File: src/rtl/crypto1_keystream.sv
// crypto1_keystream: Crypto1 48-bit LFSR with nonlinear filter, single-step and 32-bit word feed.
module crypto1_keystream (
  input  logic        CLK,
  input  logic        RESET,
  input  logic        KEY_LOAD,
  input  logic [47:0] KEY,
  input  logic        STB,
  input  logic        BIT_IN,
  input  logic        ENC_FB,
  input  logic        WORD_STB,
  input  logic [31:0] WORD_IN,
  input  logic        WORD_ENC,
  output logic        KS_VALID,
  output logic        KS_BIT,
  output logic        WORD_DONE,
  output logic [31:0] KS_WORD,
  output logic        BUSY,
  output logic        KEYED,
  output logic [47:0] STATE
);
  typedef enum logic {IDLE, WORD} fsm_t;
  localparam logic [15:0] FA = 16'h2C79;
  localparam logic [15:0] FB = 16'h6671;
  localparam logic [31:0] FC = 32'h7907287B;
  localparam logic [47:0] TAPS = 48'h0E88_2B0A_D621;
  fsm_t        fsm_q, fsm_d;
  logic [47:0] state_q;
  logic [31:0] word_q, acc_q, acc_d, ks_word_q;
  logic [4:0]  cnt_q;
  logic        enc_q, ks_bit_q, ks_valid_q, word_done_q, keyed_q;
  logic        ks, word_step, single, start, last, fbit, enc, fb_in;
  // Tables are MSB-first, so bit (15 - idx) is simply bit ~idx.
  function automatic logic fa(input logic [3:0] y);
    return FA[~y];
  endfunction
  function automatic logic fb(input logic [3:0] y);
    return FB[~y];
  endfunction
  always_comb begin
    ks = FC[~{fa({state_q[9], state_q[11], state_q[13], state_q[15]}),
              fb({state_q[17], state_q[19], state_q[21], state_q[23]}),
              fb({state_q[25], state_q[27], state_q[29], state_q[31]}),
              fa({state_q[33], state_q[35], state_q[37], state_q[39]}),
              fb({state_q[41], state_q[43], state_q[45], state_q[47]})}];
    word_step = (fsm_q == WORD) && !KEY_LOAD;
    single = (fsm_q == IDLE) && STB && !WORD_STB && !KEY_LOAD;
    start = (fsm_q == IDLE) && WORD_STB && !KEY_LOAD;
    last = word_step && (&cnt_q);
    fbit = word_step ? word_q[cnt_q ^ 5'd24] : BIT_IN;
    enc = word_step ? enc_q : ENC_FB;
    fb_in = (^(state_q & TAPS)) ^ fbit ^ (enc & ks);
    acc_d = acc_q;
    acc_d[cnt_q ^ 5'd24] = ks;
    fsm_d = KEY_LOAD ? IDLE : start ? WORD : last ? IDLE : fsm_q;
  end
  always_ff @(posedge CLK or posedge RESET)
    if (RESET) fsm_q <= IDLE;
    else fsm_q <= fsm_d;
  always_ff @(posedge CLK or posedge RESET) begin
    if (RESET) begin
      state_q <= '0;
      word_q <= '0;
      acc_q <= '0;
      ks_word_q <= '0;
      cnt_q <= '0;
      enc_q <= 1'b0;
      ks_bit_q <= 1'b0;
      ks_valid_q <= 1'b0;
      word_done_q <= 1'b0;
      keyed_q <= 1'b0;
    end else begin
      ks_valid_q <= single;
      word_done_q <= last;
      if (single) ks_bit_q <= ks;
      if (KEY_LOAD) begin
        state_q <= KEY;
        keyed_q <= 1'b1;
        cnt_q <= '0;
      end else if (start) begin
        word_q <= WORD_IN;
        enc_q <= WORD_ENC;
        cnt_q <= '0;
      end else if (single || word_step) begin
        state_q <= {fb_in, state_q[47:1]};
      end
      if (word_step) begin
        acc_q <= acc_d;
        cnt_q <= cnt_q + 5'd1;
      end
      if (last) ks_word_q <= acc_d;
    end
  end
  assign KS_VALID = ks_valid_q;
  assign KS_BIT = ks_bit_q;
  assign WORD_DONE = word_done_q;
  assign KS_WORD = ks_word_q;
  assign BUSY = (fsm_q == WORD);
  assign KEYED = keyed_q;
  assign STATE = state_q;
endmodule

File: config.mk
export PLATFORM = asap7
export DESIGN_NAME = crypto1_keystream
export DESIGN_NICKNAME = d
export VERILOG_FILES = /design/src/rtl/crypto1_keystream.sv
export SDC_FILE = /design/constraint.sdc
export NUM_CORES = 1
export LEC_CHECK = 0
export BUFFER_PORTS_ARGS = -buffer_cell BUFx3_ASAP7_75t_R
export CAP_MARGIN = 5
export CORE_MARGIN = 1.2
export CORE_UTILIZATION = 40
export CORNER = WC
export DETAILED_ROUTE_END_ITERATION = 12
export HOLD_SLACK_MARGIN = 5.0
export MAX_ROUTING_LAYER = M5
export PLACE_DENSITY_LB_ADDON = 0.2
export SYNTH_ARGS = -nofsm -noshare
export SYNTH_HDL_FRONTEND = slang
export SYNTH_SLANG_ARGS = --single-unit
File: constraint.sdc
# times in ps, capacitances in fF
create_clock -name CLK -period 940 [get_ports CLK]
set_clock_uncertainty 5 [all_clocks]
set_input_delay 47 -clock CLK [delete_from_list [all_inputs] [get_ports CLK]]
set_output_delay 47 -clock CLK [all_outputs]
set_load 2 [all_outputs]
==> impl_metrics.yaml, run 1 <==
pwr:
  switchingPower_w: 0.000168
  p_seq_share_pct: 36.4
  p_per_area_nw_per_um2: 2880
  pwr-share-comb_pct: 34.5
  finalPower_w: 0.000482
  p_clk_share_pct: 29.1
  switching_share_pct: 34.8
  p_leak_nw: 1730
  p_int_w: 0.000312
  vdd_ir_drop_max_mv: 1.29
sta:
  rsz0062_at_grt: "no"
  layout_min_cycle_time_ps: 659
  slew_headroom_pct: 15.8
  fin_crit_sh_pct: 70.1
  hold_viol: 0
  final-setup-viol-count: 0
  tightest_slew_ps: 269
  drv_slew: 0
  max_freq_mhz: 1520
  fin_setup_tns_ps: 0
setup_path:
  crit_path_max_incr_delay_ps: 165
  path_buf_inv: 1
  cp_data_arrival_time_ps: 746
  start_kind: "register"
  cpMaxStageDelayCell: "DFFASRHQNx1"
  cp_top_family: "simple AND/OR/NAND/NOR gates"
  cp_max_fo: 24
  worst-setup-path-type: "register to register"
  worst_r2r_endpoint: "STATE[47]$_DFFE_PP0P_"
  cp_cell_sequence: "BUFx3 > NAND2x1 > OA211x2 > OA21x2 > OR5x1 > OA31x2 > XNOR2x1 > AND5x1 > OR3x1"
  reg2reg_slack_ps: 281
  worstRegToRegCells: 9
  endpoint_kind: "register"
  required_ps: 1027
  r2r-start: "cnt_q[1]$_DFFE_PP0P_"
status:
  status: "complete, no violations"
synth:
  yosysWarnings: 1
  yosys.area.top_type_share_pct: 46.5
  synth_top_area_cell: "DFFASRHQNx1"
  syn_inst: 885
  synth.area.top_cells: "DFFASRHQNx1, NAND2x1, OA211x2, AOI21x1, AO21x1"
  synth-seq-cells: 154
  syn_area_um2: 125
  synth.distinct_cells: 40
  syn_area_per_cell_um2: 0.142
  yosysSeqAreaShare_pct: 46.5
layout:
  final_layout_size_suffix_gt1_share_pct: 45.4
  fin_cells: 1524
  area_growth_pct: 33.5
  stdcell_area_um2: 167
  antenna_cells: 0
  fin_nets: 1469
floorplanning:
  chipHeight_um: 20.1
  ios: 173
  core_um2: 310
  dieWidth_um: 20.1
  die_area_um2: 404
  start_util_pct: 40.5
  rows: 65
global_route:
  grt-ovfl-total: 0
  grt_max_degree: 67
  first_global_vias: 9175
  grt_pass1_wl_mm: 4.52
  grt_use_total_pct: 11.1
placement:
  gp_congestion: 0.609
  io_buffers: 172
  dp_hpwl_mm: 1.93
  place_inst: 1290
  dpl-instance-area_um2: 147
drt:
  vias_per_cell: 6.36
  via_count: 9696
  wl_m4_um: 174
  wl_m2_mm: 1.14
  dr.first_iter.drc_count: 236
  ant_nets: 0
  avgRoutedWirePerCell_um: 1.85
  wl_mm: 2.82
  wl_m3_mm: 1.39
  drc: 0
  dr.pass1.iters: 4
job:
  max-cap-violations: 0
clock_network:
  cts_setup_buffers: 0
  cts-buffers-inserted: 17
  ctsRootBufferMaster: "BUFx4"
  ctsHtreeMaxLevel: 4
  clk_pin_slew_worst_paths_ps: 29
  postCtsResizedCells: 0
  numClockSinks: 154
  clockBufferDepth: 2
  clk_latency_ps: 131
  cts_tree: "built"
worst_hold_path:
  min_path_type: "input port to async pin"
[final cells by class]
| type | instances | area (µm²) |
|---|---|---|
| fillers | 1708 | 142 |
| flip-flops and latches | 154 | 58.4 |
| multi-input cells | 559 | 57.0 |
| repair buffers | 384 | 30.7 |
| tie cells | 154 | 6.74 |
| inverters | 111 | 5.09 |
| well taps | 130 | 3.79 |
| clock buffers | 18 | 3.57 |
| clock inverters | 14 | 2.22 |
[cell usage after synthesis (all sizes together)]
library cell    n
AND4            5
OA21           46
NOR2           37
OAI21           1
OR2             5
OA211          92
OR4             2
AND2           40
OR5             1
NAND2         130
NAND3           1
OA31            1
AOI21          77
AO22            4
INV           111
AND5            1
DFFASRHQN     154
BUF            60
AO21           62
MAJ             1
AOI221          1
XNOR2          15
NOR3            1
AND3           14
AOI211          1
XOR2            3
AO32            2
AO221           1
TIEHI           1
OR3            14
OAI22           1
[what timing repair did]
action                                  in CTS  in global routing
hold endpoints to repair                   138                  0
hold buffers                               202                  0
endpoints found under the setup margin       0                  0
[metrics by stage]
step,utilization [%],hold WS (ps),worst slack [ps]
after floorplan,-,53.6,151
after global placement,47.4,73.5,304
after detailed placement,47.4,74.5,295
after CTS,54.0,9.67,284
after global routing,54.0,7.90,263
final,54.0,6.20,281
[power by group through the flow]
stage | clock, W | sequential (W) | combinational (W)
4_1_cts | 0.000142 | 0.000175 | 0.000167
6_report | 0.000140 | 0.000175 | 0.000166
3_3_place_gp | 0 | 0.000178 | 0.000150
2_1_floorplan | 0 | 0.000176 | 0.000129
3_5_place_dp | 0 | 0.000178 | 0.000151
5_1_grt | 0.000148 | 0.000177 | 0.000176
[flip-flops by register name, indices dropped and copies added (netlist names)]
name	flops
STATE	48
KS_WORD	32
word_q	32
acc_q	31
cnt_q	5
BUSY	1
KEYED	1
KS_BIT	1
KS_VALID	1
WORD_DONE	1
enc_q	1
[per-layer routing]
| metal | vias to the layer above | part of all wire (%) | global-route usage (%) |
|---|---|---|---|
| M1 | 3778 | - | - |
| M2 | 5353 | 40 | 20.0 |
| M3 | 437 | 49 | 17.1 |
| M4 | 128 | 6.2 | 2.07 |
| M5 | 0 | 4.0 | 2.50 |
| M6 | 0 | 0 | - |
| M7 | - | 0 | - |
[layout by cell type (no fill, tap or decap), types with 5 or more instances in the layout]
cell	count
AND2x2	39
AND3x1	14
AND4x1	5
AO21x1	61
AOI21x1	77
BUFx10	17
BUFx2	207
BUFx3	173
DFFASRHQNx1	154
INVx1	99
INVx2	10
INVx4	7
NAND2x1	130
NOR2x1	37
OA211x2	92
OA21x2	46
OR2x2	5
OR3x1	13
TIEHIx1	154
XNOR2x2	14
[worst register-to-register path: cells and delay by family, from the launching register on]
kind	cells	stage delay, ps
AND/OR/NAND/NOR	4	189
AO/OA/AOI/OAI	3	140
flip-flops	1	165
XOR/XNOR	1	25
buffers and inverters	1	98
[cell families after synthesis]
group / Yosys count / share of synthesized area (%)
compound gates: 289 / 25.2
simple gates: 251 / 17.8
buf+inv: 171 / 8.01
flops: 154 / 46.5
xor+xnor: 18 / 2.31
fa+ha+maj: 1 / 0.105
other cells: 1 / 0.0349
[worst max path at each step]
| stage | slack [ps] | startpoint | to | cells past startpoint |
|---|---|---|---|---|
| floorplan | 151 | RESET | BUSY$_DFFE_PP0P_ | 1 |
| global placement | 304 | cnt_q[1]$_DFFE_PP0P_ | STATE[47]$_DFFE_PP0P_ | 9 |
| detailed placement | 295 | cnt_q[1]$_DFFE_PP0P_ | STATE[47]$_DFFE_PP0P_ | 9 |
| CTS | 284 | cnt_q[1]$_DFFE_PP0P_ | STATE[47]$_DFFE_PP0P_ | 9 |
| global route | 263 | cnt_q[1]$_DFFE_PP0P_ | STATE[47]$_DFFE_PP0P_ | 9 |
| finish | 281 | cnt_q[1]$_DFFE_PP0P_ | STATE[47]$_DFFE_PP0P_ | 9 |
Note: power is estimated with default switching activity, not from simulation.
==> run 2, diff against run 1 <==
- clock period: 940 -> 580 ps (I/O delays scaled with it)
==> run 2 against run 1 <==
  * Design area up 5.0%
  * Power up 65%
  * Critical endpoint is now KS_WORD[20]$_DFFE_PP0P_
  * Hold slack better by 4.0 ps
  * Combinational power up 72%
  * Clock-buffer cell count up 2
  * Critical path type unchanged
  * Non-clock buffer count up 112
  * Largest cell class unchanged
  * Sequential power up 61%
  * Cell count up 7.3%
  * Via count up 5.4%
  * Global-route usage up 0.67 points
  * Register-to-register slack worse by 260 ps
==> impl_metrics.yaml, run 2 (same netlist as run 1, synthesis figures left out) <==
clock_network:
  ctsRootBufferMaster: "BUFx4"
  clk_latency_ps: 127
  ctsHtreeMaxLevel: 4
  clk_pin_slew_worst_paths_ps: 26
  cts-buffers-inserted: 17
  cts_tree: "built"
  numClockSinks: 154
  cts_setup_buffers: 0
  clockBufferDepth: 2
placement:
  dpl-instance-area_um2: 148
  gp_congestion: 0.606
  dp_hpwl_mm: 1.94
  io_buffers: 172
  place_inst: 1307
setup_path:
  cp_max_fo: 26
  cpMaxStageDelayCell: "DFFASRHQNx1"
  start_kind: "register"
  crit_top_cell: "AOI21x1"
  cp_cell_sequence: "INVx4 > OR4x1 > AO32x2 > NAND3x1 > AOI21x1 > AO221x1 > BUFx5 > OA211x2 > AOI21x1"
  worst-setup-path-type: "register to register"
  cp_data_arrival_time_ps: 639
  crit_path_max_incr_delay_ps: 117
  required_ps: 660
  endpoint_kind: "register"
layout:
  layout_commonest_cell: "BUFx2"
  stdcell_area_um2: 176
  final_core_util_pct: 56.7
  final_cell_mix: "BUFx2, BUFx3, DFFASRHQNx1, TIEHIx1, NAND2x1"
  fin_cells: 1636
  fin_nets: 1581
  antenna_cells: 0
  largest_reg_flops: 48
  final_layout_size_suffix_gt1_share_pct: 49.5
  area_growth_pct: 40.1
pwr:
  pwr-share-comb_pct: 35.9
  vdd_ir_drop_max_mv: 2.04
  p_leak_nw: 1860
  switching_share_pct: 33.8
  p_seq_share_pct: 35.2
  p_per_area_nw_per_um2: 4530
  p_int_w: 0.000526
  switchingPower_w: 0.000270
  p_clk_share_pct: 28.9
drt:
  drc: 0
  vias_per_cell: 6.25
  wl_mm: 2.99
  ant_nets: 0
  dr.pass1.iters: 4
  dr.first_iter.drc_count: 229
  avgRoutedWirePerCell_um: 1.83
  via_count: 10224
sta:
  tightest_slew_ps: 250
  max_freq_mhz: 1790
  holdWs_ps: 10.2
  layout_min_cycle_time_ps: 560
  fin_setup_tns_ps: 0
  drv_slew: 0
  fin_crit_sh_pct: 96.5
  slew_headroom_pct: 21.7
  rsz0062_at_grt: "no"
  hold_viol: 0
  final-setup-viol-count: 0
floorplanning:
  rows: 65
  dieWidth_um: 20.1
  core_um2: 310
  ios: 173
  chipHeight_um: 20.1
  die_area_um2: 404
  start_util_pct: 40.5
job:
  max-cap-violations: 0
global_route:
  grt-ovfl-total: 0
  grt_pass1_wl_mm: 4.79
  grt_max_degree: 67
  first_global_vias: 9524
  grt_use_total_pct: 11.8
status:
  status: "complete, no violations"
worst_hold_path:
  min_path_type: "input port to async pin"
[run 2: cell types whose count changed in the layout (fill, tap and decap cells not counted)]
cell,previous run,this run
BUFx10,17,18
BUFx3,173,176
INVx8,2,0
CKINVDCx6p67,2,1
BUFx8,0,1
BUFx5,3,4
INVx4,7,2
INVx3,0,1
BUFx6f,0,2
BUFx2,207,313
INVx6,4,5
INVx5,0,4
[run 2: layout make-up]
class,count,area [µm²]
Multi-Input combinational cell,559,57.0
Inverter,111,5.12
Clock inverter,12,1.71
Clock buffer,20,3.95
Tie cell,154,6.74
Sequential cell,154,58.4
Fill cell,1749,134
Timing Repair Buffer,496,39.1
Tap cell,130,3.79
[run 2: worst paths after layout]
| check | startpoint | slack [ps] | end | cells after the start |
|---|---|---|---|---|
| worst max-delay path | STATE[37]$_DFFE_PP0P_ | 20 | KS_WORD[20]$_DFFE_PP0P_ | 9 |
| worst min-delay path | RESET | 10 | STATE[47]$_DFFE_PP0P_ | 5 |
| worst max register to register | STATE[37]$_DFFE_PP0P_ | 20 | KS_WORD[20]$_DFFE_PP0P_ | 9 |
| worst min register to register | KEYED$_DFFE_PP0P_ | 74 | KEYED$_DFFE_PP0P_ | 1 |
| max in group asynchronous | RESET | 386 | acc_q[4]$_DFFE_PP0P_ | 6 |
| min in group CLK | STB | 12 | KS_BIT$_DFFE_PP0P_ | 6 |
[run 2: layer usage]
metal	vias to the layer above	track usage (%)	routed length (µm)
M1	4002	-	-
M2	5614	21.4	1180
M3	480	18.1	1480
M4	128	2.15	208
M5	0	2.58	120
M6	0	-	0
M7	-	-	0
[run 2: stage by stage]
| step | setup WS [ps] | total power, W |
|---|---|---|
| after global placement | 32.0 | 0.000536 |
| after global routing | 2.50 | 0.000828 |
| after CTS | 20.8 | 0.000799 |
| after floorplan | 47.0 | 0.000491 |
| final | 20.4 | 0.000797 |
| after detailed placement | 27.4 | 0.000537 |
[run 2: power by group through the flow]
stage,logic (W),clock network (W),registers (W)
floorplan,0.000208,0,0.000283
finish,0.000286,0.000230,0.000281
CTS,0.000285,0.000233,0.000281
global placement,0.000251,0,0.000285
global route,0.000303,0.000242,0.000283
detailed placement,0.000251,0,0.000285
[run 2: timing repair]
item / 4_1_cts / 5_1_grt
hold buffers: 269 / 28
endpoints found under the hold margin: 163 / 28
resized for setup: 0 / 0
[run 2: critical path, delay by kind of cell (launching register included)]
kind	cells	cell delay (ps)
AOI/OAI and AO/OA	5	221
DFF	1	117
and+or+nand+nor	2	93
buffers and inverters	2	75
==> run 3, diff against run 2 <==
- CORE_UTILIZATION: 40 -> 52
- SETUP_SLACK_MARGIN: not set -> 15.0
==> run 3 against run 2 <==
  * Hold slack got worse by 1.1 ps
  * Largest cell class unchanged
  * Flip-flop and latch count did not move
  * Critical path type unchanged
  * Register-to-register slack improved by 6 ps
  * Setup slack improved by 5.5 ps
  * Non-clock buffer count fell by 48
  * Die area fell by 20%
  * Clock power fell by 6%
  * Sequential power barely moved
  * Routed wire length fell by 3.2%
  * Combinational power fell by 1%
  * Power fell by 2.1%
  * Design area fell by 2.7%
==> impl_metrics.yaml, run 3 (same netlist as run 1, synthesis figures left out) <==
status:
  status: "complete, no violations"
global_route:
  first_global_vias: 9587
  grt_use_total_pct: 14.2
  grt_max_degree: 94
  grt_pass1_wl_mm: 4.63
  grt-ovfl-total: 0
clock_network:
  clk_latency_ps: 124
  ctsHtreeMaxLevel: 4
  clockBufferDepth: 2
  cts_tree: "built"
  postCtsResizedCells: 0
  clk_pin_slew_worst_paths_ps: 26
  numClockSinks: 154
  ctsRootBufferMaster: "BUFx4"
  cts-buffers-inserted: 17
layout:
  antenna_cells: 0
  final_cell_mix: "BUFx2, BUFx3, DFFASRHQNx1, TIEHIx1, NAND2x1"
  stdcell_area_um2: 171
  area_growth_pct: 36.3
  nFillCells: 1159
  fin_nets: 1533
  largest_reg_flops: 48
  fin_cells: 1568
  multi_input_area_um2: 57.0
  register_area_um2: 58.4
  layout_commonest_cell: "BUFx2"
  final_layout_size_suffix_gt1_share_pct: 47.7
drt:
  dr.first_iter.drc_count: 280
  wl_m4_um: 266
  avgRoutedWirePerCell_um: 1.85
  vias_per_cell: 6.49
  ant_nets: 0
  wl_mm: 2.89
  wl_m2_mm: 1.05
  dr.pass1.iters: 4
  via_count: 10175
  drc: 0
  wl_m3_mm: 1.46
sta:
  layout_min_cycle_time_ps: 554
  fin_crit_sh_pct: 95.5
  hold_viol: 0
  final-setup-viol-count: 0
  max_freq_mhz: 1800
  drv_slew: 0
  tightest_slew_ps: 259
  slew_headroom_pct: 19.1
  setup_ws_ps: 26.0
  rsz0062_at_grt: "no"
  fin_setup_tns_ps: 0
pwr:
  p_seq_share_pct: 36.1
  switching_share_pct: 33.1
  pwr-share-comb_pct: 36.1
  p_int_w: 0.000520
  p_per_area_nw_per_um2: 4560
  p_leak_nw: 1810
  p_clk_share_pct: 27.8
  switchingPower_w: 0.000258
  vdd_ir_drop_max_mv: 2.35
setup_path:
  worst-setup-path-type: "register to register"
  crit_path_max_incr_delay_ps: 124
  start_kind: "register"
  crit_cells: 8
  path_buf_inv: 0
  required_ps: 664
  cp_max_fo: 5
  worstRegToRegCells: 8
  cp_cell_sequence: "XOR2x2 > XNOR2x2 > XNOR2x2 > XNOR2x2 > XNOR2x2 > XNOR2x1 > AND5x1 > OR3x1"
  crit_top_cell: "XNOR2x2"
  endpoint_kind: "register"
  cp_top_family: "XOR/XNOR gates"
  cpMaxStageDelayCell: "DFFASRHQNx1"
  cp_data_arrival_time_ps: 638
placement:
  place_inst: 1288
  dpl-instance-area_um2: 148
  io_buffers: 172
  dp_hpwl_mm: 1.81
  gp_congestion: 0.612
  place_ws_ps: 31.8
floorplanning:
  dieWidth_um: 17.9
  ios: 173
  chipHeight_um: 17.9
  start_util_pct: 53.7
  rows: 56
  die_area_um2: 322
  core_um2: 234
job:
  max-cap-violations: 0
worst_hold_path:
  min_path_type: "input port to register"
  min_path_cells: 5
run 3: what timing repair did:
item                                   4_1_cts  5_1_grt
setup buffers                                0        3
hold buffers                               235       12
setup endpoints to repair                    0       24
endpoints found under the hold margin      170       12
run 3: path summary, 6_finish.rpt:
kind                                       start  slack, ps                     end
setup reg to reg           STATE[25]$_DFFE_PP0P_         26   STATE[47]$_DFFE_PP0P_
max in group asynchronous                  RESET        359   STATE[25]$_DFFE_PP0P_
hold / removal                       WORD_IN[16]          9  word_q[16]$_DFFE_PP0P_
min in group asynchronous                  RESET         18    STATE[5]$_DFFE_PP0P_
hold reg to reg                KEYED$_DFFE_PP0P_         74       KEYED$_DFFE_PP0P_
setup / recovery           STATE[25]$_DFFE_PP0P_         26   STATE[47]$_DFFE_PP0P_
run 3: area by class of cell:
class                   count  share of cell area, %
multi-input cells         559                   33.3
clock inverters             9                  0.460
tie cells                 154                   3.94
well taps                 112                   1.91
clock buffers              21                   2.40
inverters                 111                   2.99
flip-flops and latches    154                   34.1
repair buffers            448                   20.8
run 3: metrics by stage:
stage / hold WS (ps) / power (W) / util, %
floorplan: 35.6 / 0.000491 / -
global placement: 61.5 / 0.000532 / 63.3
detailed placement: 62.3 / 0.000534 / 63.3
CTS: 5.13 / 0.000777 / 72.8
global route: 5.00 / 0.000806 / 73.2
finish: 9.09 / 0.000780 / 73.2
run 3: per-layer routing:
metal  vias up  GRT usage [%]  part of all wire [%]
M7           -              -                     0
M6           0              -                     0
M5           0           3.18                   4.1
M4         123           3.10                   9.2
M3         572           22.4                    51
M2        5576           24.6                    36
M1        3904              -                     -
run 3: power by group through the flow:
stage	combinational [W]	sequential [W]	clock [W]
6_report	0.000282	0.000282	0.000217
3_5_place_dp	0.000248	0.000286	0
5_1_grt	0.000296	0.000284	0.000226
2_1_floorplan	0.000208	0.000283	0
4_1_cts	0.000277	0.000281	0.000218
3_3_place_gp	0.000247	0.000285	0
run 3: worst min-delay path, delay by kind of cell:
| kind | cells | cell delay [ps] |
|---|---|---|
| buf+inv | 4 | 99 |
| compound gates | 1 | 34 |
